===== config.mk =====
export PLATFORM = ihp-sg13g2
export DESIGN_NAME = reg_status_file
export DESIGN_NICKNAME = d
export VERILOG_FILES = /design/src/rtl/rsf_pkg.sv /design/src/rtl/rsf_read_port.sv /design/src/rtl/reg_status_file.sv
export SDC_FILE = /design/constraint.sdc
export NUM_CORES = 1
export LEC_CHECK = 0
export BUFFER_PORTS_ARGS = -buffer_cell sg13g2_buf_2
export CORE_AREA = 18 18 181 184
export CTS_CLUSTER_DIAMETER = 80
export DETAILED_ROUTE_END_ITERATION = 7
export DIE_AREA = 0 0 199 202
export GPL_TIMING_DRIVEN = 0
export PLACE_DENSITY = 0.84
export SLEW_MARGIN = 20
export SYNTH_ARGS = -nofsm -noshare
export SYNTH_HDL_FRONTEND = slang
export SYNTH_SLANG_ARGS = --single-unit

===== constraint.sdc =====
create_clock -name clk -period 2.3 [get_ports clk]
set_clock_uncertainty 0.1 [all_clocks]
set_input_delay 0 -clock clk [delete_from_list [all_inputs] [get_ports clk]]
set_output_delay 0 -clock clk [all_outputs]
set_load 0.02 [all_outputs]

===== src/rtl/rsf_pkg.sv =====
// Shared constants for the register status file: default widths and the
// "no producer" tag value.
package rsf_pkg;

  localparam int unsigned DEFAULT_DATA_W = 16;
  localparam int unsigned DEFAULT_NREG   = 8;
  localparam int unsigned DEFAULT_TAG_W  = 3;
  localparam int unsigned TAG_NONE       = 0;

endpackage


===== src/rtl/rsf_read_port.sv =====
// One register-file read port: full address mux over the architectural view,
// with a same-cycle bypass of a matching common-data-bus broadcast.
module rsf_read_port
  import rsf_pkg::*;
#(
  parameter int unsigned DATA_W = DEFAULT_DATA_W,
  parameter int unsigned NREG   = DEFAULT_NREG,
  parameter int unsigned TAG_W  = DEFAULT_TAG_W,
  parameter int unsigned AW     = $clog2(NREG)
) (
  input  logic [AW-1:0]                addr,
  input  logic [NREG-1:0][DATA_W-1:0]  reg_data,
  input  logic [NREG-1:0][TAG_W-1:0]   reg_tag,
  input  logic                         cdb_valid,
  input  logic [TAG_W-1:0]             cdb_tag,
  input  logic [DATA_W-1:0]            cdb_data,
  output logic [DATA_W-1:0]            data,
  output logic [TAG_W-1:0]             tag
);

  logic [DATA_W-1:0] sel_data;
  logic [TAG_W-1:0]  sel_tag;
  logic              hit;

  always_comb begin
    sel_data = '0;
    sel_tag  = TAG_W'(TAG_NONE);
    for (int unsigned i = 0; i < NREG; i++) begin
      if (addr == AW'(i)) begin
        sel_data = reg_data[i];
        sel_tag  = reg_tag[i];
      end
    end
    hit  = cdb_valid && (cdb_tag != TAG_W'(TAG_NONE)) && (addr != '0) && (sel_tag == cdb_tag);
    data = hit ? cdb_data : sel_data;
    tag  = hit ? TAG_W'(TAG_NONE) : sel_tag;
  end

endmodule


===== src/rtl/reg_status_file.sv =====
// Register status file for a Tomasulo-style core: per-register data plus the
// tag of its pending producer, renamed on issue and resolved by CDB broadcast.
module reg_status_file
  import rsf_pkg::*;
#(
  parameter int unsigned DATA_W = DEFAULT_DATA_W,
  parameter int unsigned NREG   = DEFAULT_NREG,
  parameter int unsigned TAG_W  = DEFAULT_TAG_W,
  localparam int unsigned AW    = $clog2(NREG)
) (
  input  logic              clk,
  input  logic              rst_n,
  input  logic [AW-1:0]     ra_addr,
  input  logic [AW-1:0]     rb_addr,
  output logic [DATA_W-1:0] ra_data,
  output logic [DATA_W-1:0] rb_data,
  output logic [TAG_W-1:0]  ra_tag,
  output logic [TAG_W-1:0]  rb_tag,
  input  logic              issue_en,
  input  logic [AW-1:0]     issue_rd,
  input  logic [TAG_W-1:0]  issue_tag,
  input  logic              cdb_valid,
  input  logic [TAG_W-1:0]  cdb_tag,
  input  logic [DATA_W-1:0] cdb_data,
  input  logic              flush,
  output logic [AW:0]       busy_cnt
);

  // Register 0 has no storage; it is a constant zero entry in the read view.
  logic [DATA_W-1:0] data_q [1:NREG-1];
  logic [TAG_W-1:0]  qi_q   [1:NREG-1];
  logic [DATA_W-1:0] data_d [1:NREG-1];
  logic [TAG_W-1:0]  qi_d   [1:NREG-1];
  logic [AW:0]       cnt_d;

  logic [NREG-1:0][DATA_W-1:0] view_data;
  logic [NREG-1:0][TAG_W-1:0]  view_tag;

  logic cdb_live;
  logic issue_ok;

  assign cdb_live = cdb_valid && (cdb_tag != TAG_W'(TAG_NONE));
  assign issue_ok = issue_en && (issue_rd != '0) && (issue_tag != TAG_W'(TAG_NONE));

  // CDB resolves first, then issue overrides the tag so a same-cycle
  // rename of a resolving register keeps the new producer.
  always_comb begin
    data_d = data_q;
    qi_d   = qi_q;
    cnt_d  = '0;
    for (int unsigned i = 1; i < NREG; i++) begin
      if (cdb_live && (qi_q[i] == cdb_tag)) begin
        data_d[i] = cdb_data;
        qi_d[i]   = TAG_W'(TAG_NONE);
      end
      if (flush) begin
        qi_d[i] = TAG_W'(TAG_NONE);
      end else if (issue_ok && (issue_rd == AW'(i))) begin
        qi_d[i] = issue_tag;
      end
      if (qi_d[i] != TAG_W'(TAG_NONE)) begin
        cnt_d = cnt_d + (AW+1)'(1);
      end
    end
  end

  always_ff @(posedge clk or negedge rst_n) begin
    if (!rst_n) begin
      data_q   <= '{default: '0};
      qi_q     <= '{default: '0};
      busy_cnt <= '0;
    end else begin
      data_q   <= data_d;
      qi_q     <= qi_d;
      busy_cnt <= cnt_d;
    end
  end

  always_comb begin
    view_data = '0;
    view_tag  = '0;
    for (int unsigned i = 1; i < NREG; i++) begin
      view_data[i] = data_q[i];
      view_tag[i]  = qi_q[i];
    end
  end

  rsf_read_port #(
    .DATA_W (DATA_W),
    .NREG   (NREG),
    .TAG_W  (TAG_W),
    .AW     (AW)
  ) u_port_a (
    .addr      (ra_addr),
    .reg_data  (view_data),
    .reg_tag   (view_tag),
    .cdb_valid (cdb_valid),
    .cdb_tag   (cdb_tag),
    .cdb_data  (cdb_data),
    .data      (ra_data),
    .tag       (ra_tag)
  );

  rsf_read_port #(
    .DATA_W (DATA_W),
    .NREG   (NREG),
    .TAG_W  (TAG_W),
    .AW     (AW)
  ) u_port_b (
    .addr      (rb_addr),
    .reg_data  (view_data),
    .reg_tag   (view_tag),
    .cdb_valid (cdb_valid),
    .cdb_tag   (cdb_tag),
    .cdb_data  (cdb_data),
    .data      (rb_data),
    .tag       (rb_tag)
  );

endmodule


==> results of run 1 <==
## placed cells by master, fill, tap and decap left out, types with 20 or more instances in the layout
cell           synthesis  routed
mux2_1               166     166
buf_1                 62     147
dfrbpq_1             136     135
nor2_1                68      65
buf_2                 10      62
o21ai_1               56      56
nand2_1               54      54
a21oi_1               51      50
a22oi_1               49      49
buf_8                  7      40
dlygate4sd3_1          0      40
inv_1                 23      31
nand3_1               24      24
mux4_1                21      21
xor2_1                20      20
## metal layers
metal / global-route usage / vias up / part of all wire
Metal5: 0.0003497 / - / 0.0082
Metal4: 0.02871 / 55 / 0.13
Metal3: 0.2292 / 800 / 0.43
Metal2: 0.3602 / 4077 / 0.43
Metal1: - / 3793 / -
## area by class of cell
type / count / area, um^2 / area share
buffer: 92 / 963.4 / 0.04975
clock buffer: 49 / 1504 / 0.07767
clock inverter: 8 / 43.55 / 0.002249
inverter: 23 / 125.2 / 0.006465
multi-input combinational: 634 / 8236 / 0.4253
sequential: 136 / 6664 / 0.3441
tie: 1 / 7.258 / 0.0003748
timing repair buffer: 183 / 1822 / 0.09407
## worst max-delay path: stages
cell,delay (ns)
buf_2,0.07
buf_2,0.14
inv_1,0.12
nor2_1,0.07
buf_2,0.13
buf_2,0.20
a22oi_1,0.11
nor2_1,0.09
a21oi_1,0.07
xnor2_1,0.12
nor3_1,0.12
nand3_1,0.12
buf_4,0.14
buf_2,0.14
buf_4,0.16
mux2_1,0.18
buf_2,0.11
## cell families after synthesis
logic type	Yosys count
AOI/OAI and AO/OA	183
xor gates and xnor gates	35
buffers and inverters	115
DFF	136
muxes	187
other	1
and+or+nand+nor	229
## registers in the layout, summed over array words and instances (netlist names)
| signal | flops |
|---|---|
| busy_cnt | 3 |
| qi_q | 21 |
| data_q | 112 |
## final timing paths
kind | start | endpoint | cells past startpoint
worst max-delay path | rb_addr[1] | rb_data[0] | 17
min in group asynchronous | rst_n | qi_q[4]$_DFF_PN0_ | 3
worst min-delay path | cdb_tag[0] | data_q[17]$_DFFE_PN0P_ | 5
worst min register to register | data_q[32]$_DFFE_PN0P_ | data_q[32]$_DFFE_PN0P_ | 1
max in group asynchronous | rst_n | data_q[69]$_DFFE_PN0P_ | 6
worst max register to register | qi_q[18]$_DFF_PN0_ | data_q[105]$_DFFE_PN0P_ | 8
## report_power, final
group	total (mW)	internal [mW]	switching [mW]
clock	2.98	2.07	0.914
sequential	4.26	3.93	0.335
combinational	1.47	0.778	0.694
total	8.72	6.77	1.94
## what timing repair did
| action | CTS | global route |
|---|---|---|
| hold buffers | 40 | 0 |
| endpoints found under the hold margin | 136 | 0 |
| gates resized for setup | 12 | 11 |
| setup endpoints to repair | 33 | 28 |
| pin swaps | 1 | 0 |
| setup buffers | 2 | 0 |
==> impl_metrics.py, run 1 <==
metrics = {
    "floorplanning": {
        "initial_core_util": 0.6034,
        "dieArea_mm2": 0.04020,
        "fp.dieH_um": 202,
        "coreArea_mm2": 0.02645,
        "ios": 78,
        "dieWidth_um": 199,
        "num_rows": 43,
        "tap_cells": 0,
    },
    "sta": {
        "finalHoldViolCount": 0,
        "final-setup-viol-count": 0,
        "tightest_slew_ns": 0.4316,
        "holdWs_ns": 0.01770,
        "period_needed_ns": 2.204,
        "finalSetupTns_ns": 0,
        "fin_ws_ns": 0.09616,
        "fin_crit_sh": 0.9582,
        "max_freq_mhz": 453.8,
        "final_max_slew_viol_count": 0,
        "drv_fanout": 1,
        "slew_headroom": 0.8279,
    },
    "critical_path": {
        "cp.arrival_ns": 2.10,
        "r2r_setup_slack_ns": 0.11,
        "criticalPathCategory": "in2out",
        "worstSetupStartpointType": "input pin",
        "worst_setup_path_end_kind": "output port",
        "worstPathMaxFanout": 8,
        "cp.required_ns": 2.20,
    },
    "cts": {
        "clk_pin_slew_ns": 0.03,
        "numCtsBuffers": 49,
        "clk_latency_ns": 0.37,
        "root_buffer": "buf_8",
        "htreeDepth": 5,
        "cts_sinks": 136,
        "tritoncts": "done",
        "cts_buffer_depth": 3,
    },
    "yosys": {
        "synthDistinctLibCells": 37,
        "synthCells": 886,
        "yosys_warnings": 1,
        "ys_top_cells_by_area": "dfrbpq_1 (42%), mux2_1 (19%), mux4_1 (5.0%)",
        "yosys.area.top_type": "dfrbpq_1",
        "post-synth-top-count-cell": "mux2_1",
        "synth_top_area_share": 0.4175,
        "seq_area_frac_synth": 0.4175,
        "synth_commonest_cells": "mux2_1 (166), dfrbpq_1 (136), nor2_1 (68)",
        "synthFlopType": "dfrbpq_1",
        "synth.net_count": 922,
        "muxShareOfSynthArea": 0.2389,
        "syn_area_mm2": 0.01596,
        "ys_ff_latch": 136,
        "synth-simple-area-share": 0.1258,
        "synth_comb_area_leader": "multiplexers",
        "syn_avg_cell_area_um2": 18.01,
        "synth_compound_area_frac": 0.1178,
        "synthXorXnorAreaFrac": 0.03184,
    },
    "detailed_routing": {
        "ant_nets": 0,
        "dr.pass1.iters": 5,
        "drt_iter0_markers": 1019,
        "wl_metal3_mm": 19.40,
        "wirelength_mm": 45.63,
        "drc": 0,
        "viasPerCell": 7.749,
        "wl_metal4_mm": 6.072,
        "vias": 8725,
        "wl_metal2_mm": 19.79,
        "wl_per_cell_um": 40.53,
    },
    "cells_and_area": {
        "final_core_util": 0.7322,
        "fillers": 1056,
        "final_cells": 1126,
        "fin_area_mm2": 0.01937,
        "final_nets": 1156,
        "drive_above_1_share": 0.1377,
        "num_antenna_cells": 0,
        "area_growth_syn_to_layout_pct": 21.34,
    },
    "global_routing": {
        "antenna_found_initial": 0,
        "grt_max_degree": 17,
        "grt_pass1_vias": 8472,
        "grt-ovfl-total": 0,
        "grt_pass1_wl_mm": 67.39,
        "grtUsageTotal": 0.1508,
    },
    "power_and_ir_drop": {
        "finalPower_mw": 8.719,
        "power_density_mw_per_mm2": 450.2,
        "ir_worst_vdd_mv": 7.586,
        "leakage_nw": 615.4,
    },
    "place": {
        "dp_cells": 1027,
        "gp_congestion": 0.5137,
        "portBuffers": 46,
        "place_area_mm2": 0.01707,
        "pre_cts_slack_ns": -0.2981,
        "dp.final_hpwl_mm": 32.15,
    },
    "run_status": {
        "status": "finished, violations left",
        "violations": "fanout limit",
    },
    "worst_hold_path": {
        "worst_hold_path_type": "in2reg",
    },
    "flow_run": {
        "max-cap-violations": 0,
    },
}
Power figures use the tool's default switching activity.
==> run 2: changes to the inputs <==
--- a/config.mk
+++ b/config.mk
@@ -10,7 +10,6 @@
 export CTS_CLUSTER_DIAMETER = 80
 export DETAILED_ROUTE_END_ITERATION = 7
 export DIE_AREA = 0 0 199 202
-export GPL_TIMING_DRIVEN = 0
 export PLACE_DENSITY = 0.84
 export SLEW_MARGIN = 20
 export SYNTH_ARGS = -nofsm -noshare
==> run 2 against run 1 <==
- the flow still finishes with violations (fanout limit)
- setup slack got worse by 0.014 ns
- die area stayed put
- hold slack better by 0.081 ns
- register-to-register slack improved by 0.10 ns
- count of clock-buffer cells in the layout unchanged
- clock power about the same
- wire length shrank 16%
==> impl_metrics.py, run 2 (same netlist as run 1, synthesis figures left out) <==
metrics = {
    "cells_and_area": {
        "regMostFlops": "data_q",
        "largest_register_ffs": 112,
        "area_growth_syn_to_layout_pct": 17.76,
        "fillers": 1089,
        "fin_area_mm2": 0.01879,
        "num_antenna_cells": 0,
        "mostFrequentLayoutCells": "mux2_1 (166), dfrbpq_1 (136), buf_1 (124), buf_2 (84), nor2_1 (68)",
        "final_common_cell": "mux2_1",
        "drive_above_1_share": 0.1344,
        "final_core_util": 0.7106,
        "top_regs": "data_q: 112 flops, qi_q: 21 flops, busy_cnt: 3 flops",
        "final_nets": 1124,
    },
    "cts": {
        "root_buffer": "buf_8",
        "tritoncts": "done",
        "htreeDepth": 5,
        "cts_buffer_depth": 3,
        "clk_latency_ns": 0.37,
        "cts_sinks": 136,
        "numCtsBuffers": 49,
        "clk_pin_slew_ns": 0.02,
    },
    "critical_path": {
        "criticalPathCategory": "reg2out",
        "cp.arrival_ns": 2.12,
        "crit_buf_inv": 12,
        "worstPathMaxFanout": 5,
        "worstSetupStartpointType": "register",
        "cp.required_ns": 2.20,
        "reg2reg_from": "qi_q[18]$_DFF_PN0_",
        "cp_slowest_cell": "a221oi_1",
        "crit_path_max_incr_delay_ns": 0.25,
        "crit_start": "qi_q[12]$_DFF_PN0_",
        "critPathMostFrequentCell": "buf_1",
        "crit_chain": "and2_1 -> a21oi_1 -> o21ai_1 -> a221oi_1 -> buf_1 -> buf_1 -> buf_1 -> buf_1 -> buf_1 -> buf_1 -> buf_1 -> buf_1 -> buf_1 -> buf_1 -> buf_1 -> nor2b_1 -> buf_2",
        "cp_top_family": "buffers and inverters",
        "worst_setup_path_end_kind": "output port",
    },
    "worst_hold_path": {
        "hp-start": "cdb_data[13]",
        "worst_hold_path_type": "in2reg",
    },
    "floorplanning": {
        "coreArea_mm2": 0.02645,
        "num_rows": 43,
        "dieWidth_um": 199,
        "fp.dieH_um": 202,
        "tap_cells": 0,
        "initial_core_util": 0.6034,
        "ios": 78,
        "dieArea_mm2": 0.04020,
    },
    "global_routing": {
        "grt-ovfl-total": 0,
        "grt_pass1_wl_mm": 58.00,
        "grt_max_degree": 17,
        "grtUsageTotal": 0.1248,
        "grt_pass1_vias": 7808,
        "antenna_found_initial": 0,
    },
    "detailed_routing": {
        "drc": 0,
        "wl_per_cell_um": 34.89,
        "vias": 8036,
        "ant_nets": 0,
        "dr.pass1.iters": 5,
        "wirelength_mm": 38.18,
        "viasPerCell": 7.346,
        "drt_iter0_markers": 730,
    },
    "flow_run": {
        "max-cap-violations": 0,
    },
    "power_and_ir_drop": {
        "ir_worst_vdd_mv": 7.015,
        "power_density_mw_per_mm2": 458.1,
        "leakage_nw": 637.0,
    },
    "place": {
        "portBuffers": 76,
        "gp_congestion": 0.5228,
        "place_area_mm2": 0.01660,
        "dp.final_hpwl_mm": 26.42,
    },
    "sta": {
        "max_freq_mhz": 450.9,
        "tightest_slew_ns": 0.4041,
        "period_needed_ns": 2.218,
        "fin_crit_sh": 0.9642,
        "drv_fanout": 1,
        "final_max_slew_viol_count": 0,
        "final-setup-viol-count": 0,
        "slew_headroom": 0.8388,
        "finalHoldViolCount": 0,
    },
    "run_status": {
        "status": "finished, violations left",
        "violations": "fanout limit",
    },
}
==> run 2: cell count changes in the layout (fill, tap and decap cells not counted), sizes merged <==
cell	before	now
dlygate4sd3	40	34
buf	284	258
==> run 2: worst paths after layout <==
path                            cells after the start  slack [ns]                      to
min in group asynchronous                           3        0.29  data_q[75]$_DFFE_PN0P_
worst max-delay path                               17        0.08               rb_tag[0]
worst max register to register                     10        0.21   busy_cnt[2]$_DFF_PN0_
worst min-delay path                                3         0.1  data_q[93]$_DFFE_PN0P_
max in group asynchronous                           5        1.20   busy_cnt[0]$_DFF_PN0_
worst min register to register                      1        0.23  data_q[28]$_DFFE_PN0P_
==> run 2: area by class of cell <==
cell class | instances | area (um^2) | share of cell area
flip-flops and latches | 136 | 6662 | 0.3545
inverters | 23 | 125.2 | 0.006662
tie cells | 1 | 7.258 | 0.0003862
multi-input cells | 634 | 8219 | 0.4373
clock buffers | 49 | 1504 | 0.08003
repair buffers | 243 | 2232 | 0.1187
clock inverters | 8 | 43.55 | 0.002317
==> run 2: where the power goes <==
part / internal, mW / switching [mW]
sequential: 3.93 / 0.317
clock: 2.07 / 0.920
combinational: 0.749 / 0.626
==> run 2: repair_timing <==
| action | in CTS | in global routing |
|---|---|---|
| hold endpoints to repair | 147 | 0 |
| hold buffers | 34 | 0 |
| setup endpoints to repair | 0 | 24 |
| setup buffers | 0 | 11 |
| resized for setup | 0 | 3 |
==> run 2: per-stage QoR <==
stage / std cells / setup slack (ns) / hold WS, ns / power, mW / TNS [ns]
4_1_cts: 1083 / 0.002881 / 0.07171 / 8.560 / 0
3_3_place_gp: 992 / 0.3548 / 0.09520 / 5.490 / 0
5_1_grt: 1094 / -0.05576 / 0.08138 / 8.872 / -0.05576
6_report: 1094 / 0.08228 / 0.09872 / 8.609 / 0
2_1_floorplan: 886 / 0.6268 / -0.002992 / 5.118 / 0
3_5_place_dp: 992 / 0.2707 / 0.09750 / 5.544 / 0
==> run 2: layer usage <==
metal / wire length (um) / part of all wire / track usage
Metal4: 3256 / 0.085 / 0.005699
Metal2: 18680 / 0.49 / 0.3147
Metal3: 16100 / 0.42 / 0.1910
Metal5: 135 / 0.0035 / 0
==> run 2: worst register-to-register path, delay by kind of cell, from the launching register on <==
kind / cells / stage delay (ns)
AOI/OAI and AO/OA: 3 / 0.57
DFF: 1 / 0.22
xor gates and xnor gates: 2 / 0.22
and+or+nand+nor: 5 / 0.87
==> run 3: changes to the inputs <==
--- a/config.mk
+++ b/config.mk
@@ -10,6 +10,7 @@
 export CTS_CLUSTER_DIAMETER = 80
 export DETAILED_ROUTE_END_ITERATION = 7
 export DIE_AREA = 0 0 199 202
+export HOLD_SLACK_MARGIN = 0.08
 export PLACE_DENSITY = 0.84
 export SLEW_MARGIN = 20
 export SYNTH_ARGS = -nofsm -noshare
==> constraint.sdc (replaced) <==
create_clock -name clk -period 2.3 [get_ports clk]
set_clock_uncertainty 0.1 [all_clocks]
set_input_delay 0.115 -clock clk [delete_from_list [all_inputs] [get_ports clk]]
set_output_delay 0.115 -clock clk [all_outputs]
set_load 0.02 [all_outputs]
==> run 3 against run 2 <==
- the run still ends with fanout limit unresolved
- hold slack improved by 0.045 ns
- power barely moved
- combinational power barely moved
- clock power barely moved
- register-to-register slack improved by 0.04 ns
- largest power group unchanged
- highest routed layer unchanged
==> impl_metrics.py, run 3 (same netlist as run 1, synthesis figures left out) <==
metrics = {
    "run_status": {
        "status": "finished, violations left",
        "violations": "fanout limit",
    },
    "cells_and_area": {
        "area_growth_syn_to_layout_pct": 17.43,
        "num_antenna_cells": 0,
        "mostFrequentLayoutCells": "mux2_1 (166), dfrbpq_1 (136), buf_1 (115), buf_2 (85), nor2_1 (68)",
        "final_nets": 1116,
        "top_regs": "data_q: 112 flops, qi_q: 21 flops, busy_cnt: 3 flops",
        "fin_area_mm2": 0.01874,
        "final_common_cell": "mux2_1",
        "largest_register_ffs": 112,
        "regMostFlops": "data_q",
        "final_core_util": 0.7086,
        "final_cells": 1086,
        "drive_above_1_share": 0.1390,
    },
    "floorplanning": {
        "coreArea_mm2": 0.02645,
        "fp.dieH_um": 202,
        "ios": 78,
        "tap_cells": 0,
        "dieWidth_um": 199,
        "dieArea_mm2": 0.04020,
        "initial_core_util": 0.6034,
        "num_rows": 43,
    },
    "place": {
        "pre_cts_slack_ns": 0.1917,
        "gp_congestion": 0.5308,
        "dp_cells": 996,
        "portBuffers": 76,
        "place_area_mm2": 0.01665,
        "dp.final_hpwl_mm": 26.72,
    },
    "detailed_routing": {
        "drt_iter0_markers": 749,
        "wl_metal4_mm": 2.462,
        "ant_nets": 0,
        "drc": 0,
        "wl_per_cell_um": 34.68,
        "wirelength_mm": 37.66,
        "vias": 7940,
        "viasPerCell": 7.311,
        "wl_metal2_mm": 19.00,
        "wl_metal3_mm": 16.19,
        "dr.pass1.iters": 5,
    },
    "critical_path": {
        "worstPathMaxFanout": 8,
        "criticalPathCategory": "reg2out",
        "crit_path_max_incr_delay_ns": 0.26,
        "worst_setup_path_end_kind": "output port",
        "cp.arrival_ns": 1.96,
        "crit_chain": "mux2_1 -> a22oi_1 -> a21oi_1 -> xor2_1 -> nor4_2 -> buf_2 -> buf_4 -> mux2_1 -> buf_2",
        "cp.required_ns": 2.09,
        "worstSetupStartpointType": "register",
        "cp_slowest_cell": "nor4_2",
    },
    "sta": {
        "final_max_slew_viol_count": 0,
        "fin_ws_ns": 0.1260,
        "finalHoldViolCount": 0,
        "max_freq_mhz": 460.0,
        "drv_fanout": 1,
        "final-setup-viol-count": 0,
        "fin_crit_sh": 0.9452,
        "tightest_slew_ns": 0.6101,
        "holdWs_ns": 0.1437,
        "finalSetupTns_ns": 0,
        "slew_headroom": 0.7567,
        "period_needed_ns": 2.174,
    },
    "cts": {
        "tritoncts": "done",
        "cts_sinks": 136,
        "clk_latency_ns": 0.37,
        "root_buffer": "buf_8",
        "htreeDepth": 5,
        "clk_pin_slew_ns": 0.03,
        "cts_buffer_depth": 3,
        "numCtsBuffers": 49,
    },
    "global_routing": {
        "grt_pass1_wl_mm": 57.96,
        "grt-ovfl-total": 0,
        "antenna_found_initial": 0,
        "grt_max_degree": 17,
        "grtUsageTotal": 0.1252,
        "grt_pass1_vias": 7799,
    },
    "flow_run": {
        "max-cap-violations": 0,
    },
    "power_and_ir_drop": {
        "pwr-share-seq": 0.494,
        "p_int_mw": 6.745,
        "finalPower_mw": 8.602,
        "ir_worst_vdd_mv": 5.426,
        "leakage_nw": 636.2,
        "swShare": 0.2158,
        "power.switching_mw": 1.856,
        "power_density_mw_per_mm2": 459.0,
        "comb_power_share": 0.161,
        "p_clk_frac": 0.345,
    },
    "worst_hold_path": {
        "worst_hold_path_type": "in2reg",
    },
}
-- run 3: layout make-up --
cell class | instances | area, um^2
flip-flops and latches | 136 | 6662
clock buffers | 49 | 1504
inverters | 23 | 125.2
clock inverters | 8 | 43.55
multi-input cells | 634 | 8219
fillers | 1112 | 7708
tie cells | 1 | 7.258
repair buffers | 235 | 2179
-- run 3: power by group through the flow --
stage          sequential [mW]  clock [mW]  combinational (mW)
5_1_grt                   4.29        3.10                1.48
2_1_floorplan             4.13           0               0.991
3_3_place_gp              4.22           0                1.28
3_5_place_dp              4.24           0                1.31
4_1_cts                   4.24        2.96                1.37
6_report                  4.25        2.97                1.38
-- run 3: timing repair --
action,in CTS,in global routing
endpoints found under the hold margin,148,0
hold buffers,31,0
setup endpoints to repair,8,20
pin swaps,0,1
resized for setup,1,2
setup buffers,0,2
-- run 3: path summary, 6_finish.rpt --
check | depth (start not counted) | start | to | slack (ns)
worst min-delay path | 4 | cdb_valid | data_q[83]$_DFFE_PN0P_ | 0.14
worst max-delay path | 9 | qi_q[18]$_DFF_PN0_ | ra_data[10] | 0.13
min in group asynchronous | 2 | rst_n | data_q[80]$_DFFE_PN0P_ | 0.26
max in group asynchronous | 5 | rst_n | data_q[76]$_DFFE_PN0P_ | 1.08
worst max register to register | 7 | qi_q[8]$_DFF_PN0_ | qi_q[8]$_DFF_PN0_ | 0.25
worst min register to register | 1 | data_q[22]$_DFFE_PN0P_ | data_q[22]$_DFFE_PN0P_ | 0.23
-- run 3: per-layer routing --
layer	vias up	share of wire	GRT usage
Metal5	-	0.00048	0
Metal4	2	0.065	0.007097
Metal3	377	0.43	0.1903
Metal2	3848	0.50	0.3161
Metal1	3713	-	-
-- run 3: critical path: cells and delay by family, from the launching register on --
kind                      cells  cell delay [ns]
xor gates and xnor gates      1             0.13
AOI/OAI and AO/OA             2             0.22
and+or+nand+nor               1             0.26
buffers and inverters         3             0.43
DFF                           1             0.24
muxes                         2             0.30
